**config.mk**
```make
export PLATFORM = ihp-sg13g2
export DESIGN_NAME = cpu_controller
export DESIGN_NICKNAME = d
export VERILOG_FILES = /design/src/rtl/cpu_controller.sv
export SDC_FILE = /design/constraint.sdc
export NUM_CORES = 1
export LEC_CHECK = 0
export ABC_AREA = 1
export BUFFER_PORTS_ARGS = -buffer_cell sg13g2_buf_1
export CAP_MARGIN = 10
export CELL_PAD_IN_SITES_DETAIL_PLACEMENT = 0
export CELL_PAD_IN_SITES_GLOBAL_PLACEMENT = 1
export CORE_UTILIZATION = 40
export CTS_CLUSTER_SIZE = 8
export DETAILED_ROUTE_END_ITERATION = 7
export PLACE_DENSITY = 0.86
export SYNTH_ARGS = -nofsm -noshare
export SYNTH_HDL_FRONTEND = slang
export SYNTH_SLANG_ARGS = --single-unit
```
**constraint.sdc**
```tcl
create_clock -name clk -period 2.1 [get_ports clk]
set_input_delay 0.42 -clock clk [delete_from_list [all_inputs] [get_ports clk]]
set_output_delay 0.42 -clock clk [all_outputs]
set_load 0.03 [all_outputs]
```
**src/rtl/cpu_controller.sv**
```systemverilog
// ----------------------------------------------------------------------------
// cpu_controller
//   Multi-cycle control FSM for the 16-bit Simple RISC Machine. Fetches each
//   instruction, decodes {opcode, op} and sequences the register file / ALU
//   datapath, the PC and the memory port one state per clock. All outputs are
//   Moore outputs. They are computed from the next state and registered
//   alongside it, so they are glitch-free during each state.
//
//   Optional feature: define CPU_CALL_EN to decode opcode 010 (BL, BX, BLX).
//   Without it, opcode 010 halts and the call states are not built.
//
// Ports
//   clk, reset            rising-edge clock, synchronous active-high reset
//   opcode, op, cond      instruction fields [15:13], [12:11], [10:8]
//   N, V, Z               registered status flags from the datapath
//   nsel                  one-hot register select: 001 Rn, 010 Rd, 100 Rm
//   write, load[abcsm]    datapath strobes
//   asel, bsel, csel      datapath operand muxes
//   vsel                  one-hot writeback: 0001 C, 0010 mdata, 0100 sximm8, 1000 PC
//   load_pc, reset_pc     PC register controls
//   pc_sel                PC source: 00 PC+1, 01 PC+1+sximm8, 10 datapath_out
//   addr_sel              memory address source: 1 PC, 0 data_address
//   load_ir               instruction register load
//   mem_cmd               00 none, 01 read, 10 write
//   halted                high while in HALT
//   state_dbg             current FSM state encoding, for observation only
// ----------------------------------------------------------------------------
module cpu_controller (
    input  logic       clk,
    input  logic       reset,
    input  logic [2:0] opcode,
    input  logic [1:0] op,
    input  logic [2:0] cond,
    input  logic       N,
    input  logic       V,
    input  logic       Z,
    output logic [2:0] nsel,
    output logic       write,
    output logic       loada,
    output logic       loadb,
    output logic       loadc,
    output logic       loads,
    output logic       loadm,
    output logic       asel,
    output logic       bsel,
    output logic       csel,
    output logic [3:0] vsel,
    output logic       load_pc,
    output logic       reset_pc,
    output logic [1:0] pc_sel,
    output logic       addr_sel,
    output logic       load_ir,
    output logic [1:0] mem_cmd,
    output logic       halted,
    output logic [4:0] state_dbg
);

    localparam logic [2:0] NSEL_RN = 3'b001;
    localparam logic [2:0] NSEL_RD = 3'b010;
    localparam logic [2:0] NSEL_RM = 3'b100;

    localparam logic [3:0] VSEL_C     = 4'b0001;
    localparam logic [3:0] VSEL_MDATA = 4'b0010;
    localparam logic [3:0] VSEL_IMM   = 4'b0100;
    localparam logic [3:0] VSEL_PC    = 4'b1000;

    localparam logic [1:0] PC_INC  = 2'b00;
    localparam logic [1:0] PC_REL  = 2'b01;
    localparam logic [1:0] PC_DOUT = 2'b10;

    localparam logic [1:0] CMD_READ  = 2'b01;
    localparam logic [1:0] CMD_WRITE = 2'b10;

    typedef enum logic [4:0] {
        S_RST       = 5'd0,
        S_IF1       = 5'd1,
        S_IF2       = 5'd2,
        S_UPDATE_PC = 5'd3,
        S_DECODE    = 5'd4,
        S_WRITE_IMM = 5'd5,
        S_GET_A     = 5'd6,
        S_GET_B     = 5'd7,
        S_EXEC      = 5'd8,
        S_WRITE_REG = 5'd9,
        S_MEM_ADDR  = 5'd10,
        S_MEM_RD    = 5'd11,
        S_LDR_WB    = 5'd12,
        S_STR_GETD  = 5'd13,
        S_STR_C     = 5'd14,
        S_MEM_WR    = 5'd15,
        S_BRANCH    = 5'd16,
        S_HALT      = 5'd17
`ifdef CPU_CALL_EN
        ,
        S_BL_LINK      = 5'd18,
        S_BRANCH_TAKEN = 5'd19,
        S_BX_GET       = 5'd20,
        S_BX_C         = 5'd21,
        S_BX_PC        = 5'd22
`endif
    } state_t;

    typedef struct packed {
        logic [2:0] nsel;
        logic       write;
        logic       loada;
        logic       loadb;
        logic       loadc;
        logic       loads;
        logic       loadm;
        logic       asel;
        logic       bsel;
        logic       csel;
        logic [3:0] vsel;
        logic       load_pc;
        logic       reset_pc;
        logic [1:0] pc_sel;
        logic       addr_sel;
        logic       load_ir;
        logic [1:0] mem_cmd;
        logic       halted;
    } ctrl_t;

    state_t state_q, state_d;
    ctrl_t  ctrl_q, ctrl_d;

    logic is_cmp;
    logic is_ldr;
    logic branch_taken;

    assign is_cmp = (opcode == 3'b101) && (op == 2'b01);
    assign is_ldr = (opcode == 3'b011);

    // Flags only change in a CMP's EXEC, so their value on entry to BRANCH
    // is the value held throughout BRANCH.
    always_comb begin
        branch_taken = 1'b0;
        case (cond)
            3'b000:  branch_taken = 1'b1;
            3'b001:  branch_taken = Z;
            3'b010:  branch_taken = ~Z;
            3'b011:  branch_taken = N ^ V;
            3'b100:  branch_taken = (N ^ V) | Z;
            default: branch_taken = 1'b0;
        endcase
    end

    // Next-state logic. GET_A, GET_B, EXEC and MEM_ADDR are shared between
    // instructions; the opcode (stable in the IR) picks the successor.
    always_comb begin
        state_d = state_q;
        case (state_q)
            S_RST:       state_d = S_IF1;
            S_IF1:       state_d = S_IF2;
            S_IF2:       state_d = S_UPDATE_PC;
            S_UPDATE_PC: state_d = S_DECODE;
            S_DECODE: begin
                case ({opcode, op})
                    5'b110_10: state_d = S_WRITE_IMM;
                    5'b110_00: state_d = S_GET_B;
                    5'b101_00,
                    5'b101_01,
                    5'b101_10: state_d = S_GET_A;
                    5'b101_11: state_d = S_GET_B;
                    5'b011_00,
                    5'b100_00: state_d = S_GET_A;
                    5'b001_00: state_d = S_BRANCH;
`ifdef CPU_CALL_EN
                    5'b010_11,
                    5'b010_10: state_d = S_BL_LINK;
                    5'b010_00: state_d = S_BX_GET;
`endif
                    default:   state_d = S_HALT;
                endcase
            end
            S_WRITE_IMM: state_d = S_IF1;
            S_GET_A:     state_d = (opcode == 3'b101) ? S_GET_B : S_MEM_ADDR;
            S_GET_B:     state_d = S_EXEC;
            S_EXEC:      state_d = is_cmp ? S_IF1 : S_WRITE_REG;
            S_WRITE_REG: state_d = S_IF1;
            S_MEM_ADDR:  state_d = is_ldr ? S_MEM_RD : S_STR_GETD;
            S_MEM_RD:    state_d = S_LDR_WB;
            S_LDR_WB:    state_d = S_IF1;
            S_STR_GETD:  state_d = S_STR_C;
            S_STR_C:     state_d = S_MEM_WR;
            S_MEM_WR:    state_d = S_IF1;
            S_BRANCH:    state_d = S_IF1;
            S_HALT:      state_d = S_HALT;
`ifdef CPU_CALL_EN
            // BL finishes with a relative jump; BLX continues into the BX path.
            S_BL_LINK:      state_d = (op == 2'b11) ? S_BRANCH_TAKEN : S_BX_GET;
            S_BRANCH_TAKEN: state_d = S_IF1;
            S_BX_GET:       state_d = S_BX_C;
            S_BX_C:         state_d = S_BX_PC;
            S_BX_PC:        state_d = S_IF1;
`endif
            default:     state_d = S_RST;
        endcase
    end

    // Moore outputs of the state being entered.
    always_comb begin
        ctrl_d = '0;
        case (state_d)
            S_RST: begin
                ctrl_d.reset_pc = 1'b1;
                ctrl_d.load_pc  = 1'b1;
            end
            S_IF1: begin
                ctrl_d.addr_sel = 1'b1;
                ctrl_d.mem_cmd  = CMD_READ;
            end
            S_IF2: begin
                ctrl_d.addr_sel = 1'b1;
                ctrl_d.mem_cmd  = CMD_READ;
                ctrl_d.load_ir  = 1'b1;
            end
            S_UPDATE_PC: begin
                ctrl_d.load_pc = 1'b1;
                ctrl_d.pc_sel  = PC_INC;
            end
            S_WRITE_IMM: begin
                ctrl_d.nsel  = NSEL_RN;
                ctrl_d.vsel  = VSEL_IMM;
                ctrl_d.write = 1'b1;
            end
            S_GET_A: begin
                ctrl_d.nsel  = NSEL_RN;
                ctrl_d.loada = 1'b1;
            end
            S_GET_B: begin
                ctrl_d.nsel  = NSEL_RM;
                ctrl_d.loadb = 1'b1;
            end
            S_EXEC: begin
                // MOV reg passes B through by zeroing the A operand.
                ctrl_d.asel  = (opcode == 3'b110);
                ctrl_d.loads = is_cmp;
                ctrl_d.loadc = ~is_cmp;
            end
            S_WRITE_REG: begin
                ctrl_d.nsel  = NSEL_RD;
                ctrl_d.vsel  = VSEL_C;
                ctrl_d.write = 1'b1;
            end
            S_MEM_ADDR: begin
                ctrl_d.bsel  = 1'b1;
                ctrl_d.loadm = 1'b1;
            end
            S_MEM_RD: begin
                ctrl_d.mem_cmd = CMD_READ;
            end
            S_LDR_WB: begin
                ctrl_d.mem_cmd = CMD_READ;
                ctrl_d.nsel    = NSEL_RD;
                ctrl_d.vsel    = VSEL_MDATA;
                ctrl_d.write   = 1'b1;
            end
            S_STR_GETD: begin
                ctrl_d.nsel  = NSEL_RD;
                ctrl_d.loadb = 1'b1;
            end
            S_STR_C: begin
                ctrl_d.asel  = 1'b1;
                ctrl_d.csel  = 1'b1;
                ctrl_d.loadc = 1'b1;
            end
            S_MEM_WR: begin
                ctrl_d.mem_cmd = CMD_WRITE;
            end
            S_BRANCH: begin
                ctrl_d.load_pc = branch_taken;
                ctrl_d.pc_sel  = branch_taken ? PC_REL : PC_INC;
            end
            S_HALT: begin
                ctrl_d.halted = 1'b1;
            end
`ifdef CPU_CALL_EN
            S_BL_LINK: begin
                ctrl_d.nsel  = NSEL_RN;
                ctrl_d.vsel  = VSEL_PC;
                ctrl_d.write = 1'b1;
            end
            S_BRANCH_TAKEN: begin
                ctrl_d.load_pc = 1'b1;
                ctrl_d.pc_sel  = PC_REL;
            end
            S_BX_GET: begin
                ctrl_d.nsel  = NSEL_RD;
                ctrl_d.loadb = 1'b1;
            end
            S_BX_C: begin
                ctrl_d.asel  = 1'b1;
                ctrl_d.csel  = 1'b1;
                ctrl_d.loadc = 1'b1;
            end
            S_BX_PC: begin
                ctrl_d.load_pc = 1'b1;
                ctrl_d.pc_sel  = PC_DOUT;
            end
`endif
            default: ctrl_d = '0;
        endcase
    end

    always_ff @(posedge clk) begin
        if (reset) begin
            state_q          <= S_RST;
            ctrl_q           <= '0;
            ctrl_q.reset_pc  <= 1'b1;
            ctrl_q.load_pc   <= 1'b1;
        end else begin
            state_q <= state_d;
            ctrl_q  <= ctrl_d;
        end
    end

    assign nsel      = ctrl_q.nsel;
    assign write     = ctrl_q.write;
    assign loada     = ctrl_q.loada;
    assign loadb     = ctrl_q.loadb;
    assign loadc     = ctrl_q.loadc;
    assign loads     = ctrl_q.loads;
    assign loadm     = ctrl_q.loadm;
    assign asel      = ctrl_q.asel;
    assign bsel      = ctrl_q.bsel;
    assign csel      = ctrl_q.csel;
    assign vsel      = ctrl_q.vsel;
    assign load_pc   = ctrl_q.load_pc;
    assign reset_pc  = ctrl_q.reset_pc;
    assign pc_sel    = ctrl_q.pc_sel;
    assign addr_sel  = ctrl_q.addr_sel;
    assign load_ir   = ctrl_q.load_ir;
    assign mem_cmd   = ctrl_q.mem_cmd;
    assign halted    = ctrl_q.halted;
    assign state_dbg = state_q;

endmodule

```
**Yosys cells after proc, flatten, opt, wreduce, memory -nomap -nowiden**

Memory sizes are Yosys's and may differ from the RTL's.
Cells that the tools add are included.

- Reduce and logical (&&, ||, !) cells: 14
- Equal/unequal tests: 41
- Muxes and demuxes: 21
- Bitwise operators: 6

Operator list:

| operator | number |
|---|---|
| $eq 5x4->1 const B | 16 |
| $pmux 5 s13 | 1 |
| $eq 5x3->1 const B | 7 |
| $eq 5x2->1 const B | 4 |
| $eq 5x5->1 const B | 4 |
| $pmux 3 s3 | 2 |
| $reduce_or 2->1 | 6 |
| $eq 5x1->1 const B | 2 |
| $logic_not 5->1 | 2 |
| $mux 1 | 10 |
| $eq 3x2->1 const B | 3 |
| $eq 3x3->1 const B | 3 |
| $mux 4 | 2 |
| $pmux 1 s2 | 3 |
| $reduce_or 3->1 | 2 |
| $reduce_or 6->1 | 1 |
| $pmux 1 s5 | 1 |
| $not 1->1 | 4 |
| $pmux 2 s2 | 1 |
| $reduce_or 4->1 | 1 |
| $eq 3x1->1 const B | 1 |
| $logic_not 3->1 | 1 |
| $mux 3 | 1 |
| $eq 2x1->1 const B | 1 |
| 3 further kinds | 3 |

- Output and inout port bits: 30
- Register bits after elaboration: 29
- Bits in read-only memories: 128
- Memories kept: 1

Memories:

| name | words | width | rd ports | clocked after Yosys merged registers in | wr ports | RTL line | source |
|---|---|---|---|---|---|---|---|
| (no name shown) | 32 | 4 | 1 | 0 | 0 | 158 | `case ({opcode, op})` |

**Depth between registers and ports, before layout**

Gate-level depths: netlist of the first run.

- Depth in word-level cells: 7
- Mapped depth: 13
- Mapped depth without buffers: 13

**Worst setup path before layout of the first run**

Ideal clock, no wire load.

- Path type: input to register
- Start point: in opcode[1]
- End point: reg ctrl_q (netlist bit vsel[0])
- Stages on the path: 11
- Required time: 1.974 ns
- Path buffers: 0
- Slack: 0.746 ns
- Arrival: 1.228 ns
- Cell sequence: inv_4 nand3_1 nor3_2 nor2_2 inv_2 nand3b_1 nor2_2 nand2_2 nor2_2 nor2_2 nor3_2

- Longest elaborated chain between the ends: 6
- Elaborated cells between the ends (all ways): 12

Ends and longest elaborated chain:

| what | RTL line | source |
|---|---|---|
| start: declaration | 31 | `input logic [2:0] opcode,` |
| parallel branches: the longest is 3 deep, another holds $mem_v2 32x4 | n/a |  |
| $pmux 5 s13 * | 152 | `case (state_q)` |
| $eq 5x4->1 / $eq 5x3->1 (equally long branches) | 204 | `case (state_d)` |
| $pmux 3 s3 * | 204 |  |
| end signal: assignment | 314 | `ctrl_q <= ctrl_d;` |
| end: declaration | 125 | `ctrl_t ctrl_q, ctrl_d;` |

Mark *: on every way between the ends.
A chain may end at the register's enable or synchronous reset.

**Final worst setup path of the first run**

Same ends and word-level chain as after synthesis.

==> impl_metrics.json, run 1 <==
{
  "final_nets": 276,
  "place_congestion": 0.499,
  "hold_path.class": "reg2reg",
  "start_kind": "primary input",
  "portBuffers": 40,
  "slowest_stage": "nand3_1",
  "hold_path_depth": 3,
  "core_sq_mm": 0.00648,
  "grt_max_degree": 9,
  "rows": 21,
  "synth_ff_type": "dfrbpq_1",
  "ys_types": 25,
  "ir_worst_vdd_uv": 2420,
  "vias": 1267,
  "io_pins": 43,
  "max_freq_mhz": 701,
  "drive_gt1_frac": 0.118,
  "clk_pin_slew_ns": 0.05,
  "grt_first_pass_wirelength_um": 7950,
  "die_height_um": 117,
  "grt.overflow.total": 0,
  "area_delta_synth_final_pct": 20.4,
  "wirelength_um": 4720,
  "pwr_density_cell_mw_per_mm2": 413,
  "clock_path_buffers": 2,
  "p_leak_nw": 207,
  "reg2reg_to": "nsel[0]",
  "yosysSeqAreaShare": 0.490,
  "finalCritPeriodShare": 0.679,
  "grt_antenna_before_repair": 0,
  "drv_fanout": 0,
  "hold_start": "state_dbg[0]",
  "finalSetupViolCount": 0,
  "cp_top_family": "simple AND/OR/NAND/NOR gates",
  "hold_violations": 0,
  "holdBufCountCts": 0,
  "numCtsBuffers": 5,
  "first_pass_iters": 4,
  "slowest_delay_ns": 0.16,
  "h-tree-depth": 2,
  "r2r_start": "state_dbg[1]",
  "holdPathEnd": "load_pc",
  "postCtsResizedCells": 0,
  "max_slew.worst_pin.slew_ns": 0.209,
  "root_buffer": "buf_4",
  "synth_area_leaders": "dfrbpq_1 (49%), nand2_1 (7.3%), nand3_1 (7.1%)",
  "crit_path_end_kind": "register",
  "cts_tree": "built",
  "placed_cells": 256,
  "netlist_top_cells_count": "dfrbpq_1 (27), nand2_1 (27), inv_1 (23), nor2_1 (23), nand3_1 (21)",
  "yosysWarnings": 1,
  "final_cells": 262,
  "required_ns": 2.17,
  "critPathLaunch": "opcode[1]",
  "avgSynthCellArea_sq_um": 14.1,
  "postCtsSetupRepairBufs": 0,
  "path_cells": "buf_1, inv_4, nand3_1, nor3_2, nor2_2, inv_2, nand3b_1, nor2_2, nand2_2, nor2_2, nor2_2, nor3_2",
  "finalWorstSetupSlack_ns": 0.674,
  "period_minus_slack_ns": 1.43,
  "drc_errors": 0,
  "yosys_register_bits": 27,
  "rsz0062_at_grt": "no",
  "cap_violations": 0,
  "die_x_um": 117,
  "synth_top_area_cell": "dfrbpq_1",
  "outcome": "finished clean",
  "dpl_worst_slack_ns": 0.452,
  "start_util": 0.417,
  "viasPerCell": 4.84,
  "skew_ns": 0.00634,
  "cp.buffers_inverters": 3,
  "grt_usage": 0.0514,
  "critical_path_class": "in2reg",
  "syn_area_sq_mm": 0.00270,
  "cp.arrival_ns": 1.50,
  "clock_latency_ns": 0.20,
  "r2r_cells": 13,
  "path_common_cell": "nor2_2",
  "grt_pass1_vias": 1355,
  "fin_setup_tns_ns": 0,
  "synth_top_area_frac": 0.490,
  "rrSetupSlack_ns": 0.73,
  "clock_sinks": 27,
  "dr.first_iter.drc_count": 70,
  "slew_headroom": 0.917,
  "tapCellCount": 0,
  "postRouteAntennaNets": 0,
  "die_area_sq_mm": 0.0137,
  "hpwl_um": 3990,
  "antenna_cells": 0,
  "utilization": 0.502,
  "wl_per_cell_um": 18.0,
  "hold_slack_ns": 0.448,
  "worstPathMaxFanout": 5,
  "finalMaxSlewViolations": 0,
  "syn_inst": 191
}
how the worst max path moves through the flow:
stage / end / cells after the start / slack, ns
5_1_grt: write / 11 / 0.48
4_1_cts: write / 11 / 0.66
6_report: vsel[0] / 12 / 0.67
3_5_place_dp: write / 11 / 0.45
3_3_place_gp: nsel[0] / 12 / 0.51
2_1_floorplan: vsel[0] / 11 / 0.75
area by class of cell:
| type | instances | area (sq um) |
|---|---|---|
| inverter | 28 | 165 |
| fill | 415 | 3230 |
| clock buffer | 5 | 72.6 |
| timing repair buffer | 43 | 314 |
| clock inverter | 1 | 5.44 |
| sequential | 27 | 1320 |
| multi-input combinational | 129 | 1160 |
| tie | 29 | 210 |
sequential cells by signal (all words and copies together) (netlist names):
signal,cells
state_dbg,5
nsel,3
vsel,3
mem_cmd,2
addr_sel,1
asel,1
bsel,1
csel,1
halted,1
load_ir,1
load_pc,1
loada,1
loadb,1
loadc,1
loads,1
pc_sel,1
reset_pc,1
write,1
metal layers:
layer   GRT usage  routed length (um)
Metal2      0.135                2650
Metal3     0.0780                2050
Metal4          0                  20
Metal5          0                   0
cells in the final DEF, fill, tap and decap left out, types with 2 or more instances in the layout:
cell type  instances
a21oi_1            6
nand2_2            6
nor2b_1            9
nor2_2            10
o21ai_1            8
nand3_1           21
buf_1             42
nand3b_1           3
nor2_1            23
buf_4              5
nor3_2             3
inv_2              4
inv_1             24
tielo              2
nor3_1             3
dfrbpq_1          27
nand2_1           27
nand2b_1           3
nor4_1             2
tiehi             27
cell families after synthesis:
kind of cell              Yosys count  synth area share
buffers and inverters              33            0.0746
DFF                                27             0.490
xor gates and xnor gates            1           0.00538
AOI/OAI and AO/OA                  15            0.0524
other                               2           0.00538
and+or+nand+nor                   113             0.372
metrics by stage:
step           power, mW  cell area, sq um
2_1_floorplan       1.07              2900
3_3_place_gp        1.17              3170
3_5_place_dp        1.17              3170
4_1_cts             1.36              3250
5_1_grt             1.42              3250
6_report            1.34              3250
tightest hold or removal path: stages (launching register included):
cell and delay, ns:
dfrbpq_1 0.23, nor3_2 0.07, nand2_2 0.05, nand3_1 0.07
report_power, final:
group	internal, mW	total [mW]	switching [mW]
combinational	0.111	0.358	0.247
clock	0.0894	0.190	0.101
sequential	0.776	0.794	0.0181
Note: power is estimated with default switching activity, not from simulation.
==> run 2: changes to the inputs <==
CORE_UTILIZATION = 36   (was 40)
PLACE_DENSITY = 0.82   (was 0.86)
clock period = 1.29 ns   (was 2.1 ns; I/O delays follow)
==> impl_metrics.json, run 2 (synthesized netlist as in run 1, its figures left out) <==
{
  "place_congestion": 0.508,
  "pwr_density_cell_mw_per_mm2": 642,
  "h-tree-depth": 2,
  "worstPathMaxFanout": 6,
  "io_pins": 43,
  "rsz0062_at_grt": "yes",
  "portBuffers": 40,
  "grt.overflow.total": 0,
  "slowest_stage": "dfrbpq_2",
  "grt_first_pass_wirelength_um": 8160,
  "dpl_cell_area_sq_mm": 0.00346,
  "crit_path_end_kind": "register",
  "cts_tree": "built",
  "tapCellCount": 0,
  "die_x_um": 122,
  "max_slew.worst_pin.slew_ns": 0.170,
  "grt_usage": 0.0496,
  "required_ns": 1.36,
  "start_util": 0.378,
  "rrSetupSlack_ns": 0.05,
  "vias": 1465,
  "cap_violations": 0,
  "numCtsBuffers": 5,
  "dr.first_iter.drc_count": 73,
  "finalSetupViolCount": 0,
  "clock_path_buffers": 2,
  "hold_path.class": "in2reg",
  "antenna_cells": 0,
  "layout_commonest_cell": "buf_1",
  "outcome": "finished clean",
  "root_buffer": "buf_4",
  "first_pass_iters": 4,
  "die_height_um": 122,
  "cp.arrival_ns": 1.31,
  "wirelength_um": 5370,
  "final_nets": 329,
  "rows": 22,
  "drv_fanout": 0,
  "slew_headroom": 0.932,
  "period_minus_slack_ns": 1.24,
  "skew_ns": 0.00579,
  "path_common_cell": "nor2_2",
  "grt_max_degree": 9,
  "slowest_delay_ns": 0.22,
  "path_cells": "inv_2, nor2_2, buf_2, nand3_1, nor2b_1, nand3b_1, buf_2, nor2_2, nand2_2, nor2_2, nor2_1, nor2_1",
  "fin_setup_tns_ns": 0,
  "hpwl_um": 4410,
  "postLayoutCellArea_sq_mm": 0.00373,
  "finalMaxSlewViolations": 0,
  "start_kind": "register",
  "ir_worst_vdd_uv": 4630,
  "cp_top_family": "simple AND/OR/NAND/NOR gates",
  "drive_gt1_frac": 0.178,
  "core_sq_mm": 0.00715,
  "largest_reg_flops": 5,
  "wl_per_cell_um": 17.0,
  "max_freq_mhz": 806,
  "p_leak_nw": 224,
  "postRouteAntennaNets": 0,
  "utilization": 0.523,
  "cp.buffers_inverters": 3,
  "most-common-layout-cells": "buf_1 (90), tiehi (27), nand2_1 (24)",
  "clock_latency_ns": 0.20,
  "hold_violations": 0,
  "grt_antenna_before_repair": 0,
  "finalCritPeriodShare": 0.962,
  "viasPerCell": 4.65,
  "critical_path_class": "reg2reg",
  "hold_slack_ns": 0.277,
  "die_area_sq_mm": 0.0148,
  "clock_sinks": 27,
  "drc_errors": 0,
  "area_delta_synth_final_pct": 38.3,
  "clk_pin_slew_ns": 0.05,
  "grt_pass1_vias": 1444
}
==> run 2: timing repair <==
action                                  4_1_cts  5_1_grt
setup buffers                                 0       16
resized for setup                             0       22
hold buffers                                  0        0
endpoints found under the setup margin        0       14
==> run 2: layout make-up <==
cell class | count | area [sq um]
Sequential cell | 27 | 1330
Clock buffer | 5 | 72.6
Inverter | 28 | 174
Timing Repair Buffer | 96 | 722
Fill cell | 452 | 3410
Tie cell | 29 | 210
Multi-Input combinational cell | 129 | 1220
Clock inverter | 1 | 5.44
==> run 2: path summary, 6_finish.rpt <==
| path | start | endpoint | cells after the start |
|---|---|---|---|
| worst max-delay path | state_dbg[2] | nsel[0] | 12 |
| worst min-delay path | reset | state_dbg[0] | 2 |
| worst max register to register | state_dbg[2] | nsel[0] | 12 |
| worst min register to register | state_dbg[2] | mem_cmd[1] | 4 |
==> run 2: routing by layer <==
metal,wire [um],up-vias,global-route usage,part of all wire
Metal4,118,0,0,0.022
Metal3,2270,27,0.0791,0.42
Metal5,0,-,0,0
Metal1,-,841,-,-
Metal2,2980,597,0.125,0.55
==> run 2: report_power, final <==
| group | internal [mW] | switching (mW) |
|---|---|---|
| Sequential | 1.27 | 0.0346 |
| Clock | 0.146 | 0.166 |
| Combinational | 0.312 | 0.469 |
==> run 2: per-stage QoR <==
stage          setup slack (ns)  power (mW)  instances
2_1_floorplan            0.0391        1.74        218
3_3_place_gp            -0.0528        2.00        293
3_5_place_dp             -0.118        2.00        293
4_1_cts                 0.00137        2.32        299
5_1_grt                 -0.0609        2.53        315
6_report                 0.0496        2.40        315
==> run 3: changes to the inputs <==
BUFFER_PORTS_ARGS = -buffer_cell sg13g2_buf_2   (was -buffer_cell sg13g2_buf_1)
==> impl_metrics.json, run 3 (synthesized netlist as in run 1, its figures left out) <==
{
  "outcome": "finished clean",
  "p_leak_nw": 221,
  "ir_worst_vdd_uv": 9250,
  "grt_max_degree": 9,
  "largest_reg_flops": 5,
  "portBuffers": 40,
  "postRouteAntennaNets": 0,
  "cp.arrival_ns": 1.34,
  "clock_path_buffers": 2,
  "hpwl_um": 4390,
  "cts_tree": "built",
  "r2r_cells": 11,
  "skew_ns": 0.00880,
  "wl_metal2_um": 2980,
  "start_util": 0.378,
  "worstPathMaxFanout": 5,
  "multi_input_area_sq_mm": 0.00123,
  "root_buffer": "buf_4",
  "area_delta_synth_final_pct": 41.2,
  "holdBufCountCts": 0,
  "metal3_usage": 0.0821,
  "viasPerCell": 4.69,
  "internal_power_mw": 1.74,
  "finalCritPeriodShare": 0.985,
  "die_area_sq_mm": 0.0148,
  "r2r_start": "state_dbg[2]",
  "holdPathEnd": "load_ir",
  "grt_pass1_vias": 1439,
  "critical_path_class": "reg2reg",
  "metal4WireLength_um": 130,
  "clock_sinks": 27,
  "rrSetupSlack_ns": 0.02,
  "die_x_um": 122,
  "core_sq_mm": 0.00715,
  "p_comb_frac": 0.331,
  "switching_share": 0.284,
  "crit_path_end_kind": "register",
  "rsz0062_at_grt": "yes",
  "dr.first_iter.drc_count": 103,
  "max_slew.worst_pin.slew_ns": 0.168,
  "final_nets": 328,
  "pwr_density_cell_mw_per_mm2": 638,
  "layout_commonest_cell": "buf_1",
  "hold_path_depth": 2,
  "clock_latency_ns": 0.20,
  "antenna_cells": 0,
  "period_minus_slack_ns": 1.27,
  "globalRoutemetal2Util": 0.123,
  "fillCellCount": 454,
  "drive_gt1_frac": 0.318,
  "routed-wl-metal3_um": 2350,
  "total_power_mw": 2.43,
  "postLayoutCellArea_sq_mm": 0.00381,
  "place_congestion": 0.518,
  "grt_most_used_layer": "Metal2",
  "hold_slack_ns": 0.243,
  "drv_fanout": 0,
  "rows": 22,
  "io_pins": 43,
  "numCtsBuffers": 5,
  "fin_setup_tns_ns": 0,
  "first_pass_iters": 4,
  "grt_first_pass_wirelength_um": 8190,
  "hold_start": "reset",
  "required_ns": 1.36,
  "hold_violations": 0,
  "vias": 1472,
  "h-tree-depth": 2,
  "grt.overflow.total": 0,
  "wl_per_cell_um": 17.4,
  "p_seq_frac": 0.536,
  "drc_errors": 0,
  "cap_violations": 0,
  "start_kind": "register",
  "max_freq_mhz": 787,
  "utilization": 0.534,
  "finalSetupViolCount": 0,
  "tapCellCount": 0,
  "grt_usage": 0.0501,
  "clk_pin_slew_ns": 0.04,
  "regArea_sq_mm": 0.00133,
  "slew_headroom": 0.933,
  "most-common-layout-cells": "buf_1 (48), buf_2 (46), tiehi (27)",
  "grt_antenna_before_repair": 0,
  "grtUsagemetal4": 0,
  "dpl_cell_area_sq_mm": 0.00353,
  "p_switching_mw": 0.690,
  "wirelength_um": 5460,
  "die_height_um": 122,
  "finalMaxSlewViolations": 0,
  "reg2reg_to": "vsel[0]",
  "hold_path.class": "in2reg",
  "clkPwrFrac": 0.133
}
run 3: cell count changes in the layout (fill, tap and decap cells not counted), moves of 2 or more:
cell | previous run | this run
nor3_2 | 4 | 6
buf_2 | 5 | 46
nor3_1 | 2 | 0
nand2_1 | 24 | 21
buf_1 | 90 | 48
nand2_2 | 9 | 12
run 3: worst max-delay path, cell delays in order, from the launching register on:
cell,delay [ns]
dfrbpq_2,0.22
inv_2,0.05
nor2_2,0.04
buf_2,0.10
nand3_1,0.06
nor2b_2,0.12
nand3b_1,0.16
nor2_2,0.11
nand2_2,0.09
nor2_2,0.09
nor2_2,0.05
nor3_2,0.06
run 3: repair_timing:
action / 4_1_cts / 5_1_grt
setup endpoints to repair: 4 / 13
pin swaps: 1 / 16
gates resized for setup: 2 / 27
setup buffers: 0 / 13
run 3: final cells by class:
type,instances,area share
Sequential cell,27,0.349
Multi-Input combinational cell,129,0.323
Timing Repair Buffer,95,0.207
Tie cell,29,0.0552
Inverter,28,0.0452
Clock buffer,5,0.0190
Clock inverter,1,0.00143
run 3: worst max-delay path by stage:
| stage | endpoint | slack [ns] | cells past startpoint | start |
|---|---|---|---|---|
| 2_1_floorplan | vsel[0] | 0.04 | 12 | state_dbg[2] |
| 3_3_place_gp | mem_cmd[0] | -0.09 | 12 | opcode[1] |
| 3_5_place_dp | addr_sel | -0.09 | 12 | opcode[1] |
| 4_1_cts | vsel[0] | 0.006 | 10 | state_dbg[3] |
| 5_1_grt | vsel[0] | -0.08 | 12 | state_dbg[1] |
| 6_report | vsel[0] | 0.02 | 11 | state_dbg[2] |
run 3: power by group through the flow:
stage                     registers [mW]  clock network (mW)  logic (mW)
after floorplan                     1.40                   0       0.342
after global placement              1.31                   0       0.707
after detailed placement            1.31                   0       0.711
after CTS                           1.30               0.342       0.713
after global routing                1.31               0.376       0.888
final                               1.30               0.324       0.804
run 3: per-stage QoR:
step	worst slack [ns]	cells
global route	-0.0836	314
CTS	0.00593	301
global placement	-0.0876	295
detailed placement	-0.0874	295
finish	0.0195	314
floorplan	0.0391	218
run 3: metal layers:
metal	share of wire	up-vias
Metal1	-	842
Metal2	0.55	608
Metal3	0.43	22
Metal4	0.024	0
Metal5	0	-
